==> config.mk <==
export PLATFORM = asap7
export DESIGN_NAME = moore_seq_driver
export DESIGN_NICKNAME = d
export VERILOG_FILES = /design/src/rtl/moore_seq_driver.sv
export SDC_FILE = /design/constraint.sdc
export NUM_CORES = 1
export LEC_CHECK = 0
export ABC_AREA = 1
export BUFFER_PORTS_ARGS = -buffer_cell BUFx4_ASAP7_75t_R
export CAP_MARGIN = 30
export CORE_ASPECT_RATIO = 1.75
export CORE_MARGIN = 3
export CORE_UTILIZATION = 55
export CORNER = BC
export CTS_BUF_LIST = BUFx2_ASAP7_75t_R BUFx4_ASAP7_75t_R BUFx8_ASAP7_75t_R
export CTS_CLUSTER_SIZE = 16
export DETAILED_ROUTE_END_ITERATION = 10
export PLACE_DENSITY = 0.91
export SYNTH_ARGS = -nofsm -noshare
export SYNTH_HDL_FRONTEND = slang
export SYNTH_SLANG_ARGS = --single-unit
==> constraint.sdc <==
# times in ps, capacitances in fF
create_clock -name clk -period 170 [get_ports clk]
set_input_delay 0 -clock clk [delete_from_list [all_inputs] [get_ports clk]]
set_output_delay 0 -clock clk [all_outputs]
set_load 10 [all_outputs]
==> src/rtl/moore_seq_driver.sv <==
// moore_seq_driver
//   Stimulus driver and checker for the six-state Moore FSM (2-bit in, 2-bit out).
//   A sequence of input symbols is buffered in a small FIFO while idle. On start
//   the driven FSM is reset for one cycle, then the symbols are played one per
//   cycle into it. A shadow copy of the FSM predicts its output and every step is
//   compared. The first mismatch is captured and all mismatches are counted.
//
// Ports
//   clk, reset        : clock, synchronous active-high reset
//   wr_valid, wr_data : symbol push (accepted when wr_ready)
//   wr_ready          : idle and FIFO not full (combinational)
//   start             : begin a run (sampled only while idle)
//   busy, done        : run in progress / one-cycle end-of-run pulse
//   fsm_reset, fsm_in : registered drive into the FSM under test
//   fsm_out           : output of the FSM under test
//   err, err_step, err_exp, err_got : first-mismatch record (sticky per run)
//   err_count         : mismatches in the last run, saturating
module moore_seq_driver #(
  parameter int DEPTH = 8,
  parameter int SW    = $clog2(DEPTH + 1)
) (
  input  logic          clk,
  input  logic          reset,
  input  logic          wr_valid,
  input  logic [1:0]    wr_data,
  output logic          wr_ready,
  input  logic          start,
  output logic          busy,
  output logic          done,
  output logic          fsm_reset,
  output logic [1:0]    fsm_in,
  input  logic [1:0]    fsm_out,
  output logic          err,
  output logic [SW-1:0] err_step,
  output logic [1:0]    err_exp,
  output logic [1:0]    err_got,
  output logic [SW-1:0] err_count
);

  localparam int AW = $clog2(DEPTH);

  typedef enum logic [1:0] {IDLE, RST, RUN, DRAIN} ctrl_t;
  typedef enum logic [2:0] {S1, S2, S3, S4, S5, S6} shadow_t;

  function automatic shadow_t f_next(input shadow_t s, input logic [1:0] in);
    shadow_t n;
    n = S1;
    case (s)
      S1: case (in)
            2'd0: n = S1;
            2'd1: n = S3;
            2'd2: n = S5;
            default: n = S2;
          endcase
      S2: case (in)
            2'd1: n = S3;
            2'd2: n = S4;
            default: n = S2;
          endcase
      S3: n = in[1] ? S4 : S3;
      S4: n = S5;
      S5: case (in)
            2'd0: n = S4;
            2'd3: n = S6;
            default: n = S5;
          endcase
      default: n = S1;
    endcase
    return n;
  endfunction

  function automatic logic [1:0] f_out(input shadow_t s);
    logic [1:0] o;
    o = 2'b01;
    case (s)
      S2, S5: o = 2'b10;
      S6:     o = 2'b11;
      default: o = 2'b01;
    endcase
    return o;
  endfunction

  logic [1:0]    r_mem [DEPTH];
  logic [AW:0]   r_wptr, r_rptr;
  ctrl_t         r_state;
  shadow_t       r_shadow;
  logic [SW-1:0] r_step;
  logic          r_busy, r_done, r_fsm_reset, r_err;
  logic [1:0]    r_fsm_in, r_err_exp, r_err_got;
  logic [SW-1:0] r_err_step, r_err_count;

  logic          w_empty, w_full, w_push, w_pop, w_check, w_mis;
  logic [1:0]    w_exp, w_head;

  always_comb begin
    w_empty  = (r_wptr == r_rptr);
    w_full   = (r_wptr[AW] != r_rptr[AW]) && (r_wptr[AW-1:0] == r_rptr[AW-1:0]);
    wr_ready = (r_state == IDLE) && !w_full;
    w_push   = wr_valid && wr_ready;
    w_pop    = ((r_state == RST) || (r_state == RUN)) && !w_empty;
    w_head   = r_mem[r_rptr[AW-1:0]];
    // The FSM output seen in RUN/DRAIN cycles reflects the state reached by the
    // previous symbol (or reset), which is exactly what r_shadow holds.
    w_check  = (r_state == RUN) || (r_state == DRAIN);
    w_exp    = f_out(r_shadow);
    w_mis    = w_check && (fsm_out != w_exp);
  end

  always_ff @(posedge clk) begin
    if (w_push) r_mem[r_wptr[AW-1:0]] <= wr_data;
  end

  always_ff @(posedge clk) begin
    if (reset) begin
      r_wptr      <= '0;
      r_rptr      <= '0;
      r_state     <= IDLE;
      r_shadow    <= S1;
      r_step      <= '0;
      r_busy      <= 1'b0;
      r_done      <= 1'b0;
      r_fsm_reset <= 1'b0;
      r_fsm_in    <= '0;
      r_err       <= 1'b0;
      r_err_step  <= '0;
      r_err_exp   <= '0;
      r_err_got   <= '0;
      r_err_count <= '0;
    end else begin
      r_done      <= 1'b0;
      r_fsm_reset <= 1'b0;
      if (w_push) r_wptr <= r_wptr + 1'b1;
      if (w_pop)  r_rptr <= r_rptr + 1'b1;

      if (w_check) begin
        r_step   <= r_step + 1'b1;
        r_shadow <= f_next(r_shadow, r_fsm_in);
        if (w_mis) begin
          if (!r_err) begin
            r_err      <= 1'b1;
            r_err_step <= r_step;
            r_err_exp  <= w_exp;
            r_err_got  <= fsm_out;
          end
          if (r_err_count != '1) r_err_count <= r_err_count + 1'b1;
        end
      end

      case (r_state)
        IDLE: begin
          if (start) begin
            r_state     <= RST;
            r_busy      <= 1'b1;
            r_fsm_reset <= 1'b1;
            r_err       <= 1'b0;
            r_err_step  <= '0;
            r_err_exp   <= '0;
            r_err_got   <= '0;
            r_err_count <= '0;
          end
        end
        RST, RUN: begin
          if (r_state == RST) begin
            r_shadow <= S1;
            r_step   <= '0;
          end
          if (!w_empty) begin
            r_fsm_in <= w_head;
            r_state  <= RUN;
          end else begin
            r_fsm_in <= '0;
            r_state  <= DRAIN;
          end
        end
        default: begin
          r_state  <= IDLE;
          r_busy   <= 1'b0;
          r_done   <= 1'b1;
          r_fsm_in <= '0;
        end
      endcase
    end
  end

  always_comb begin
    busy      = r_busy;
    done      = r_done;
    fsm_reset = r_fsm_reset;
    fsm_in    = r_fsm_in;
    err       = r_err;
    err_step  = r_err_step;
    err_exp   = r_err_exp;
    err_got   = r_err_got;
    err_count = r_err_count;
  end

endmodule
Yosys cells after proc, flatten, opt, wreduce, memory -nomap -nowiden
Memory sizes are Yosys's and may differ from the RTL's. A register that Yosys moved wholly into a read port is not among the register bits.
Index checks and enable logic that the tools add are counted.
Storage, ports and cells
  input bits: 8
  memories kept: 1
  register bits: 35
  RAM bits: 16
  logic and storage cells: 104
Memories
  r_mem: depth 8, width 2, rd ports 1, clocked after Yosys merged registers in 1, wr ports 1, RTL line 83  | logic [1:0] r_mem [DEPTH];
Cells by class
  bitwise gates (word level): 2
  muxes and demuxes: 49
  reductions and logical operators: 17
  equality and inequality tests: 17
  add/sub/neg operators: 4
Operator list (count)
  2-to-1 mux 4 bit: 13
  2-to-1 mux 2 bit: 12
  adder 4 x 1 -> 4 bit (second input constant): 4
  case mux 2 bit (2 select lines): 4
  2-to-1 mux 3 bit: 5
  case mux 3 bit (5 select lines): 1
  2-to-1 mux 1 bit: 11
  case mux 3 bit (3 select lines): 1
  equality test 2 bit (second input constant): 4
  equality test 3 x 2 -> 1 bit (second input constant): 2
  equality test 3 bit (second input constant): 2
  case mux 3 bit (2 select lines): 1
  OR reduction 2 bit: 3
  logical AND 1 bit: 5
  equality test 2 x 1 -> 1 bit (second input constant): 2
  equality test 4 bit: 1
  logical NOT 2 bit: 2
  != test 4 bit (second input constant): 1
  equality test 3 x 1 -> 1 bit (second input constant): 1
  equality test 3 bit: 1
  logical NOT 3 bit: 1
  OR reduction 3 bit: 1
  logical NOT 1 bit: 2
  logical OR 1 bit: 2
  other kinds (6): 7

Logic depth before layout (Yosys ltp)
Gate-level depths: netlist of run 1.
  depth after elaboration: 9
  depth in mapped cells: 10
  depth with buffers taken out: 9

Least setup slack after synthesis of run 1
OpenSTA, ideal clock, no wires.
  path type: reg2reg
  from: register r_wptr[1]
  to: register r_wptr[0]
  cell stages (with the launch flop): 9
  setup slack: -41.7 ps
  path buffers: 1
  arrival time: 196.3 ps
  required time: 154.7 ps
  library setup time: 15.3 ps
  period minus slack after synthesis: 211.7 ps
  cells stage by stage: DFFHQNx1 > BUFx3 > XNOR2x2 > NAND2x1 > NOR2x1 > AOI21x1 > NAND2x2 > NAND2x1 > AND3x1
Between the ends
  cells in the longest elaborated chain, start to end: 5
Ends and longest elaborated chain
  from (decl): RTL line 84  | logic [AW:0] r_wptr, r_rptr;
  from (signal assigned): RTL line 132  | if (w_push) r_wptr <= r_wptr + 1'b1;
  equality test 3 bit: RTL line 97  | w_full = (r_wptr[AW] != r_rptr[AW]) && (r_wptr[AW-1:0] == r_rptr[AW-1:0]);
  logical AND 1 bit: RTL line 97
  logical NOT 1 bit: RTL line 98  | wr_ready = (r_state == IDLE) && !w_full;
  logical AND 1 bit: RTL line 98
  net wr_ready: RTL line 26  | output logic wr_ready,
  logical AND 1 bit: RTL line 99  | w_push = wr_valid && wr_ready;
The timed path passes the listed nets, and every way through them passes these cells.
A chain may end at the register's enable or synchronous reset.

Worst setup path in the final report of run 1
  from: register r_wptr[0]
  to: memory r_mem[3][1]
Between the ends
  cells in the longest elaborated chain, start to end: 7
Ends and longest elaborated chain
  equality test 3 bit: RTL line 97
  logical AND 1 bit: RTL line 97
  logical NOT 1 bit: RTL line 98
  logical AND 1 bit: RTL line 98
  logical AND 1 bit: RTL line 99
  2-to-1 mux 1 bit: RTL line 110  | if (w_push) r_mem[r_wptr[AW-1:0]] <= wr_data;
  2-to-1 mux 1 bit (not written as such): RTL line 110
  to (decl): RTL line 83
Several ways; a longest one is shown, not always the timed one.

==> results of run 1 <==
[kinds of logic after synthesis]
group / synth area share, %
and+or+nand+nor: 30.3
AOI/OAI and AO/OA: 22.1
DFF: 34.8
buffers and inverters: 9.58
xor gates and xnor gates: 3.19
[worst min path at each step]
stage | from | to | slack [ps] | cells past startpoint
5_1_grt | start | err_exp[1] | 6 | 6
4_1_cts | wr_valid | r_mem[3][1] | 0.4 | 4
2_1_floorplan | fsm_out[0] | err_got[0] | 3 | 2
3_5_place_dp | reset | fsm_in[0] | 21 | 2
3_3_place_gp | reset | fsm_in[0] | 20 | 2
6_report | start | err_step[3] | 5 | 6
[state kept, by name (all words and copies together), names as in the netlist, 2 cells and up, named ones only]
register	cells
err_exp	2
err_count	4
r_state	2
err_got	2
r_mem	16
r_shadow	3
r_wptr	4
fsm_in	2
err_step	4
r_step	4
r_rptr	4
[area by class of cell]
cell class / count / area, um^2
multi-input combinational: 236 / 26.9
timing repair buffer: 102 / 9.81
clock buffer: 5 / 0.510
inverter: 66 / 3.08
fill: 320 / 19.7
sequential: 54 / 15.7
clock inverter: 3 / 0.744
tap: 86 / 2.51
[power groups by stage]
stage,combinational (mW),clock [mW],sequential (mW)
floorplan,0.901,0,0.726
global placement,1.13,0,0.730
detailed placement,1.14,0,0.732
CTS,1.21,0.271,0.710
global route,1.30,0.286,0.716
finish,1.26,0.274,0.711
[layout by cell type, fill, tap and decap left out, drive strengths merged]
cell,n
XNOR2,6
OR4,2
NAND3,18
AOI21,14
AND2,20
OA211,1
NAND2,39
NOR2,37
AO21,11
BUF,107
INV,67
OAI21,33
AOI211,2
XOR2,3
NOR3,4
AND5,1
AO32,1
OA21,29
AND3,15
CKINVDC,2
DFFHQN,54
[per-stage QoR]
stage	setup TNS (ps)	total power [mW]
2_1_floorplan	-938	1.63
3_3_place_gp	-323	1.86
3_5_place_dp	-454	1.88
4_1_cts	-202	2.19
5_1_grt	-598	2.30
6_report	-405	2.24
[timing repair]
item                       4_1_cts  5_1_grt
setup endpoints to repair       43       43
pin swaps                       12       25
setup buffers                   14        3
hold buffers                    19        1
hold endpoints to repair        43        2
resized for setup                6       16
[critical path: cells and delay by family (launching register included)]
| kind | cells | cell delay [ps] |
|---|---|---|
| compound gates | 1 | 24 |
| buf+inv | 1 | 22 |
| simple gates | 3 | 52 |
| flops | 1 | 45 |
| xor+xnor | 1 | 31 |
[metal layers]
layer  GRT usage [%]  vias up
M2              9.04     1842
M1                 -     1351
M3              12.5      143
M7                 0        -
M6                 0        0
M4              1.38       10
M5             0.878        0
==> out/qor.log, run 1 <==
qor: route.drt_first_pass_iters 4
qor: route.drt-vias-per-instance 6.06
qor: sta.final.period_utilization 109%
qor: clock_network.clk_path_buf_depth 2
qor: grt.global_route.overflow_total 0
qor: floorplan.floorplan.die.width 12.9 um
qor: route.drt-initial-drc-count 56
qor: grt.grt_first_pass_wirelength 1530 um
qor: yosys.synth_top_area_share 34.8%
qor: grt.grt_max_degree 20
qor: yosys.synth_top_cell_by_area DFFHQNx1_ASAP7_75t_R
qor: yosys.synth.avg_cell_area 0.122 um^2
qor: sta.finalWorstSetupSlack -14.6 ps
qor: yosys.synth_sequential_area_ratio 34.8%
qor: clock_network.ctsHtreeMaxLevel 2
qor: route.wl 984 um
qor: critical_path.worst_path_largest_cell_delay 45 ps
qor: yosys.synth_async_sr_flop_share 0%
qor: placement.placed_cell_area 53.4 um^2
qor: final_layout.n_antenna_cell 0
qor: final_layout.design.final.nets 473
qor: route.m4WireLength 67 um
qor: yosys.synth.ff_latch_count 54
qor: power.power.share.clock 12.2%
qor: grt.first_global_vias 3297
qor: critical_path.worstPathRequired 208 ps
qor: power.total_leakage_power 41.5 nW
qor: yosys.yosys_warnings 1
qor: clock_network.cts_made_buffers 5
qor: yosys.yosys.cell_count.top_type INVx1_ASAP7_75t_R
qor: sta.finalSetupViolations 43
qor: critical_path.critPathLaunch r_wptr[0]
qor: clock_network.clock_tree.root_cell BUFx4_ASAP7_75t_R
qor: placement.numPortBuffers 26
qor: route.sum_of_routed_wire_segments_on_m2 311 um
qor: outcome.violations_in_the_final_reports setup timing
qor: critical_path.critical-path-slowest-cell DFFHQNx1_ASAP7_75t_R
qor: placement.detailed_place_hpwl 720 um
qor: floorplan.fp-row-count 43
qor: final_layout.layoutNonFillerInstCount 552
qor: critical_path.worst_ep_arrival_time 222 ps
qor: yosys.mappedNetlistArea 45.2 um^2
qor: critical_path.cp_max_fo 5
qor: clock_network.numClockSinks 54
qor: floorplan.io_pins 27
qor: yosys.synth_area_leaders DFFHQNx1_ASAP7_75t_R (35%), OAI21x1_ASAP7_75t_R (8.5%), NAND2x1_ASAP7_75t_R (7.4%)
qor: clock_network.clock_latency 48 ps
qor: critical_path.startpoint_type flip-flop
qor: route.vias 3346
qor: yosys.yosys.cell_types.count 24
qor: critical_path.ff2ff_setup_slack -15 ps
qor: power.p_per_area 37800 nW/um^2
qor: power.internal_power 1.27 mW
qor: sta.final_count_of_pins_violating_max_slew 0
qor: route.top_layer_used_by_detailed_routing M5
qor: sta.clock_skew 4.75 ps
qor: yosys.synth_cells 371
qor: yosys.syn-num-nets 379
qor: route.postRouteAntennaNets 0
qor: final_layout.postLayoutCoreUtil 75.1%
qor: sta.slew_headroom 83.5%
qor: final_layout.syn_to_final_growth 31.3%
qor: floorplan.die_area 231 um^2
qor: sta.timing_worst_slew_pin_value 52.9 ps
qor: power.logic_gate_share_of_total_power 56.0%
qor: critical_path.worstRegToRegCells 6
qor: sta.finalHoldViolCount 0
qor: clock_network.clk_transition_reported_paths 27 ps
qor: placement.gp_congestion 0.567
qor: critical_path.timing.critical_path.to_type flip-flop
qor: critical_path.criticalPathCategory flip-flop to flip-flop
qor: critical_path.worst_r2r_startpoint r_wptr[0]
qor: placement.placedCellCount 507
qor: critical_path.timing.critical_path.to r_mem[3][1]
qor: job.drv.max_cap_violation_count 0
qor: route.drc_errors 0
qor: sta.holdWs 5.03 ps
qor: power.vdd_drop_max 16000 uV
qor: hold_path.worstHoldPathType primary input to flip-flop
qor: route.wl_per_cell 1.78 um
qor: power.seqPwrFrac 31.7%
qor: critical_path.crit-reg2reg-capture r_mem[3][1]
qor: power.power.switching 0.970 mW
qor: yosys.most_used_standard_cells_in_the_synthesized_netlist INVx1_ASAP7_75t_R (66), DFFHQNx1_ASAP7_75t_R (54), NAND2x1_ASAP7_75t_R (38), NOR2x1_ASAP7_75t_R (36), OAI21x1_ASAP7_75t_R (33)
qor: floorplan.die_h 18.0 um
qor: sta.fmaxAchievable 5.42 GHz
qor: route.m3RoutedLength 592 um
qor: outcome.status finished, violations left
qor: sta.setup_repair_after_global_routing_missed_its_margin yes
qor: yosys.ys_dominant_reg_cell DFFHQNx1_ASAP7_75t_R
qor: sta.finalWorstPathRequiredPeriod 185 ps
qor: placement.place_worst_setup_slack -20.6 ps
qor: final_layout.final_area 59.3 um^2
qor: grt.grt_util_all_layers 5.04%
qor: floorplan.placeableCoreArea 79.0 um^2
qor: final_layout.drive_above_1_share 42.1%
qor: power.swShare 43.3%
qor: critical_path.path_cells XNOR2x2 > NAND3x1 > OAI21x1 > BUFx3 > OR4x1 > NAND2x1
qor: floorplan.floorplan.initialDensity 57.2%
qor: clock_network.cts_tree built
(Power assumes the default switching activity.)
==> run 2: changes to the inputs <==
- ABC_AREA: 1 -> unset
- PLACE_DENSITY: 0.91 -> 0.88
- clock period: 170 -> 190 ps (I/O delays scaled with it)
==> out/qor.log, run 2 <==
qor: outcome.status finished, violations left
qor: outcome.violations_in_the_final_reports setup timing
qor: route.vias 2981
qor: sta.finalHoldViolCount 0
qor: clock_network.clk_transition_reported_paths 21 ps
qor: final_layout.syn_to_final_growth 22.4%
qor: power.fin_total_pwr 1.88 mW
qor: route.m4WireLength 53 um
qor: yosys.synth_top_cell_by_area DFFHQNx1_ASAP7_75t_R
qor: yosys.synth_area_leaders DFFHQNx1_ASAP7_75t_R (39%), OA211x2_ASAP7_75t_R (5.5%), AO21x1_ASAP7_75t_R (5.4%)
qor: yosys.yosys_warnings 1
qor: placement.place_worst_setup_slack -7.44 ps
qor: sta.timing_worst_slew_pin_value 94.2 ps
qor: power.total_leakage_power 34.2 nW
qor: route.drt-vias-per-instance 6.32
qor: route.wl_per_cell 1.75 um
qor: placement.numPortBuffers 26
qor: placement.detailed_place_hpwl 610 um
qor: floorplan.die_area 217 um^2
qor: route.drt_first_pass_iters 4
qor: yosys.ys_dominant_reg_cell DFFHQNx1_ASAP7_75t_R
qor: clock_network.cts_tree built
qor: sta.slew_headroom 70.6%
qor: floorplan.placeableCoreArea 71.1 um^2
qor: final_layout.mostFrequentLayoutCells DFFHQNx1_ASAP7_75t_R (52), INVx1_ASAP7_75t_R (50), BUFx3_ASAP7_75t_R (33)
qor: floorplan.die_h 17.4 um
qor: critical_path.startpoint_type flip-flop
qor: placement.gp_congestion 0.549
qor: final_layout.n_antenna_cell 0
qor: clock_network.clock_tree.root_cell BUFx4_ASAP7_75t_R
qor: power.power.switching 0.698 mW
qor: yosys.most_used_standard_cells_in_the_synthesized_netlist DFFHQNx1_ASAP7_75t_R (54), INVx1_ASAP7_75t_R (50), AO21x1_ASAP7_75t_R (25), AND2x2_ASAP7_75t_R (20), OA211x2_ASAP7_75t_R (19)
qor: power.seqPwrFrac 35.3%
qor: placement.placed_cell_area 46.4 um^2
qor: floorplan.floorplan.initialDensity 57.1%
qor: critical_path.worstPathRequired 190 ps
qor: critical_path.criticalPathCategory flip-flop to output port
qor: power.vdd_drop_max 8090 uV
qor: clock_network.cts_made_buffers 5
qor: sta.final.period_utilization 101%
qor: critical_path.worst_ep_arrival_time 192 ps
qor: grt.global_route.overflow_total 0
qor: floorplan.fp-row-count 41
qor: power.logic_gate_share_of_total_power 52.5%
qor: critical_path.timing.critical_path.to_type output port
qor: sta.setup_repair_after_global_routing_missed_its_margin yes
qor: sta.clock_skew 2.84 ps
qor: yosys.synth_cells 323
qor: final_layout.largest_reg_flops 16
qor: grt.first_global_vias 2881
qor: power.p_per_area 37900 nW/um^2
qor: power.power.share.clock 12.2%
qor: grt.grt_first_pass_wirelength 1300 um
qor: route.wl 825 um
qor: sta.finalWorstSetupSlack -2.35 ps
qor: final_layout.layout.cells.most_common DFFHQNx1_ASAP7_75t_R
qor: route.m3RoutedLength 476 um
qor: route.drc_errors 0
qor: final_layout.design.final.nets 397
qor: clock_network.numClockSinks 54
qor: job.drv.max_cap_violation_count 0
qor: route.postRouteAntennaNets 0
qor: floorplan.io_pins 27
qor: yosys.synth_async_sr_flop_share 0%
qor: power.internal_power 1.18 mW
qor: sta.finalWorstPathRequiredPeriod 192 ps
qor: yosys.yosys.cell_count.top_type DFFHQNx1_ASAP7_75t_R
qor: yosys.syn-num-nets 331
qor: clock_network.ctsHtreeMaxLevel 2
qor: yosys.synth_sequential_area_ratio 38.8%
qor: route.drt-initial-drc-count 40
qor: yosys.synth_top_area_share 38.8%
qor: final_layout.postLayoutCoreUtil 69.9%
qor: yosys.mappedNetlistArea 40.6 um^2
qor: power.swShare 37.1%
qor: final_layout.drive_above_1_share 41.8%
qor: critical_path.cp_max_fo 2
qor: sta.final_count_of_pins_violating_max_slew 0
qor: final_layout.n_fill_cell 340
qor: yosys.synth.ff_latch_count 54
qor: sta.fmaxAchievable 5.20 GHz
qor: final_layout.final_area 49.7 um^2
qor: hold_path.worstHoldPathType primary input to flip-flop
qor: grt.grt_max_degree 20
qor: clock_network.clk_path_buf_depth 2
qor: route.sum_of_routed_wire_segments_on_m2 277 um
qor: clock_network.clock_latency 44 ps
qor: floorplan.floorplan.die.width 12.5 um
qor: yosys.yosys.cell_types.count 35
qor: grt.grt_util_all_layers 4.56%
qor: sta.finalSetupViolations 4
qor: yosys.synth.avg_cell_area 0.126 um^2
run 2: cell count changes after synthesis, sizes merged, moves of 16 or more:
| cell | delta |
|---|---|
| NAND2 | -21 |
| NOR2 | -30 |
| OAI21 | -29 |
| NAND3 | -16 |
| AND4 | +20 |
| OA211 | +18 |
| AO21 | +23 |
| OA21 | -25 |
run 2: worst max-delay path, stage by stage, from the launching register on:
cell and delay (ps):
DFFHQNx1_ASAP7_75t_R 43, XNOR2x2_ASAP7_75t_R 29, OR4x2_ASAP7_75t_R 30, BUFx3_ASAP7_75t_R 16, AND2x4_ASAP7_75t_R 15, BUFx12f_ASAP7_75t_R 14
run 2: final timing paths:
check,startpoint,end,slack [ps],cells after the start
worst min-delay path,wr_valid,r_wptr[0],3,4
worst min register to register,err,err,39,1
worst max-delay path,r_rptr[3],wr_ready,-2,5
worst max register to register,r_rptr[0],r_wptr[1],-2,6
run 2: routing by layer:
layer,track usage [%],share of wire [%],vias to the layer above
M3,10.9,58,127
M2,7.93,34,1607
M5,1.23,2.1,0
M7,0,0,-
M1,-,-,1226
M6,0,0,0
M4,1.67,6.4,21
run 2: what timing repair did:
action                                  in CTS  in global routing
hold buffers                                17                  0
gates cloned                                 0                  1
endpoints found under the setup margin      15                 18
endpoints found under the hold margin       29                  0
setup buffers                                5                  1
pin swaps                                    2                  4
resized for setup                            6                  5
run 2: cells by family (layout without fill, tap and decap cells):
logic type      after synthesis  count (layout)  synth area share, %
compound gates               71              71                 18.6
simple gates                112             113                 26.3
flops                        54              54                 38.8
buf+inv                      70             136                 9.94
xor+xnor                     16              16                 6.46
run 2: area by class of cell:
class	instances	area, um^2	share of cell area, %
Sequential cell	54	15.8	31.7
Tap cell	82	2.39	4.81
Timing Repair Buffer	77	7.09	14.3
Multi-Input combinational cell	200	21.4	43.0
Clock inverter	1	0.0583	0.117
Inverter	51	2.25	4.52
Clock buffer	7	0.758	1.53
run 2: per-stage QoR:
stage	hold WS, ps	TNS (ps)	cells
2_1_floorplan	1.03	0	323
3_3_place_gp	18.9	-65.2	440
3_5_place_dp	20.1	-101	440
4_1_cts	0.906	-3.91	470
5_1_grt	1.30	-24.6	472
6_report	2.96	-6.00	472
run 2: power by group through the flow:
| stage | Sequential [mW] | Clock, mW | Combinational, mW |
|---|---|---|---|
| finish | 0.664 | 0.229 | 0.989 |
| global route | 0.670 | 0.238 | 1.02 |
| CTS | 0.663 | 0.229 | 0.971 |
| detailed placement | 0.685 | 0 | 0.916 |
| global placement | 0.684 | 0 | 0.905 |
| floorplan | 0.667 | 0 | 0.754 |
==> run 3: changes to the inputs <==
- PLACE_DENSITY: 0.88 -> 0.91
- clock period: 190 -> 170 ps (I/O delays scaled with it)
==> out/qor.log, run 3 (synthesis gave the netlist of run 2 again) <==
qor: outcome.status finished, violations left
qor: outcome.violations_in_the_final_reports setup timing
qor: final_layout.largest_reg_flops 16
qor: placement.placed_cell_area 48.0 um^2
qor: route.wl 913 um
qor: route.drt-vias-per-instance 6.24
qor: grt.grt_util_all_layers 5.25%
qor: critical_path.criticalPathCategory flip-flop to flip-flop
qor: clock_network.clk_path_buf_depth 2
qor: placement.detailed_place_hpwl 641 um
qor: power.total_leakage_power 38.0 nW
qor: grt.global_route.overflow_total 0
qor: power.vdd_drop_max 8930 uV
qor: sta.setup_repair_after_global_routing_missed_its_margin yes
qor: power.fin_total_pwr 2.23 mW
qor: floorplan.floorplan.die.width 12.5 um
qor: final_layout.layout.cells.most_common DFFHQNx1_ASAP7_75t_R
qor: grt.grt_max_degree 17
qor: sta.slew_headroom 85.8%
qor: final_layout.n_antenna_cell 0
qor: critical_path.startpoint_type flip-flop
qor: placement.place_worst_setup_slack -28.3 ps
qor: sta.fmaxAchievable 5.34 GHz
qor: critical_path.worstPathRequired 210 ps
qor: route.wl_per_cell 1.83 um
qor: route.drt-initial-drc-count 87
qor: floorplan.die_h 17.4 um
qor: floorplan.placeableCoreArea 71.1 um^2
qor: floorplan.fp-row-count 41
qor: sta.clock_skew 4.26 ps
qor: critical_path.cp_max_fo 8
qor: power.p_per_area 42400 nW/um^2
qor: sta.finalSetupViolations 35
qor: final_layout.final_area 52.5 um^2
qor: grt.first_global_vias 3064
qor: clock_network.clock_latency 46 ps
qor: final_layout.mostFrequentLayoutCells DFFHQNx1_ASAP7_75t_R (54), BUFx3_ASAP7_75t_R (49), INVx1_ASAP7_75t_R (47)
qor: clock_network.ctsHtreeMaxLevel 2
qor: route.vias 3110
qor: sta.final_count_of_pins_violating_max_slew 0
qor: sta.finalWorstSetupSlack -17.2 ps
qor: clock_network.cts_tree built
qor: final_layout.syn_to_final_growth 29.3%
qor: final_layout.design.final.nets 423
qor: floorplan.floorplan.initialDensity 57.1%
qor: clock_network.numClockSinks 54
qor: placement.numPortBuffers 26
qor: floorplan.io_pins 27
qor: grt.grt_first_pass_wirelength 1450 um
qor: sta.finalHoldViolCount 0
qor: clock_network.clk_transition_reported_paths 24 ps
qor: critical_path.worst_ep_arrival_time 227 ps
qor: clock_network.clock_tree.root_cell BUFx4_ASAP7_75t_R
qor: job.drv.max_cap_violation_count 0
qor: final_layout.drive_above_1_share 46.4%
qor: sta.final.period_utilization 110%
qor: route.postRouteAntennaNets 0
qor: hold_path.worstHoldPathType primary input to flip-flop
qor: sta.finalWorstPathRequiredPeriod 187 ps
qor: clock_network.cts_made_buffers 5
qor: sta.timing_worst_slew_pin_value 45.5 ps
qor: critical_path.timing.critical_path.to_type flip-flop
qor: route.drt_first_pass_iters 4
qor: floorplan.die_area 217 um^2
qor: placement.gp_congestion 0.579
qor: route.drc_errors 0
[run 3: cell types whose count changed in the layout (fill, tap and decap cells not counted), moves of 2 or more]
cell / delta
INVx2_ASAP7_75t_R: +2
BUFx6f_ASAP7_75t_R: +10
DFFHQNx1_ASAP7_75t_R: +2
INVx1_ASAP7_75t_R: -3
DFFHQNx2_ASAP7_75t_R: -2
BUFx3_ASAP7_75t_R: +16
[run 3: through the flow]
step / hold WS, ps / util [%] / setup TNS (ps) / cells
final: 8.04 / 73.8 / -343 / 498
after global routing: 7.53 / 73.8 / -477 / 498
after CTS: 5.81 / 73.2 / -248 / 494
after detailed placement: 18.6 / 67.5 / -673 / 456
after global placement: 18.4 / 67.5 / -581 / 456
after floorplan: 1.03 / - / -315 / 323
[run 3: what timing repair did]
| action | in CTS | in global routing |
|---|---|---|
| setup buffers | 11 | 4 |
| resized for setup | 14 | 5 |
| hold buffers | 17 | 0 |
| gates cloned | 2 | 0 |
| pin swaps | 40 | 13 |
| setup endpoints to repair | 39 | 40 |
| endpoints found under the hold margin | 32 | 0 |
[run 3: final timing paths]
kind / from / to / slack [ps] / depth (start not counted)
max: r_wptr[3] / r_wptr[1] / -17 / 6
min: reset / r_shadow[1] / 8 / 5
min reg2reg: err / err / 40 / 1
max reg2reg: r_wptr[3] / r_wptr[1] / -17 / 6
[run 3: final cells by class]
| type | count | area (um^2) |
|---|---|---|
| timing repair buffer | 102 | 9.68 |
| inverter | 51 | 2.30 |
| tap | 82 | 2.39 |
| clock buffer | 7 | 0.758 |
| fill | 311 | 18.6 |
| sequential | 54 | 15.7 |
| clock inverter | 1 | 0.0583 |
| multi-input combinational | 201 | 21.6 |
[run 3: layer usage]
layer | vias to the layer above | wire, um | global-route usage [%]
M2 | 1669 | 279 | 8.50
M5 | 2 | 23 | 1.78
M1 | 1279 | - | -
M6 | 2 | 0 | 0
M7 | - | 3 | 0.209
M4 | 22 | 62 | 1.44
M3 | 136 | 543 | 13.1
[run 3: power by group]
group | leakage [nW] | internal (mW) | switching (mW)
registers | 8.83 | 0.668 | 0.0741
logic | 28.6 | 0.636 | 0.590
clock network | 0.609 | 0.107 | 0.151
[run 3: critical path, cell delays in order, from the launching register on]
cell                  delay [ps]
DFFHQNx1_ASAP7_75t_R          44
XNOR2x2_ASAP7_75t_R           29
OR4x2_ASAP7_75t_R             32
BUFx6f_ASAP7_75t_R            18
AND4x2_ASAP7_75t_R            20
XNOR2x2_ASAP7_75t_R           22
AND2x2_ASAP7_75t_R            14
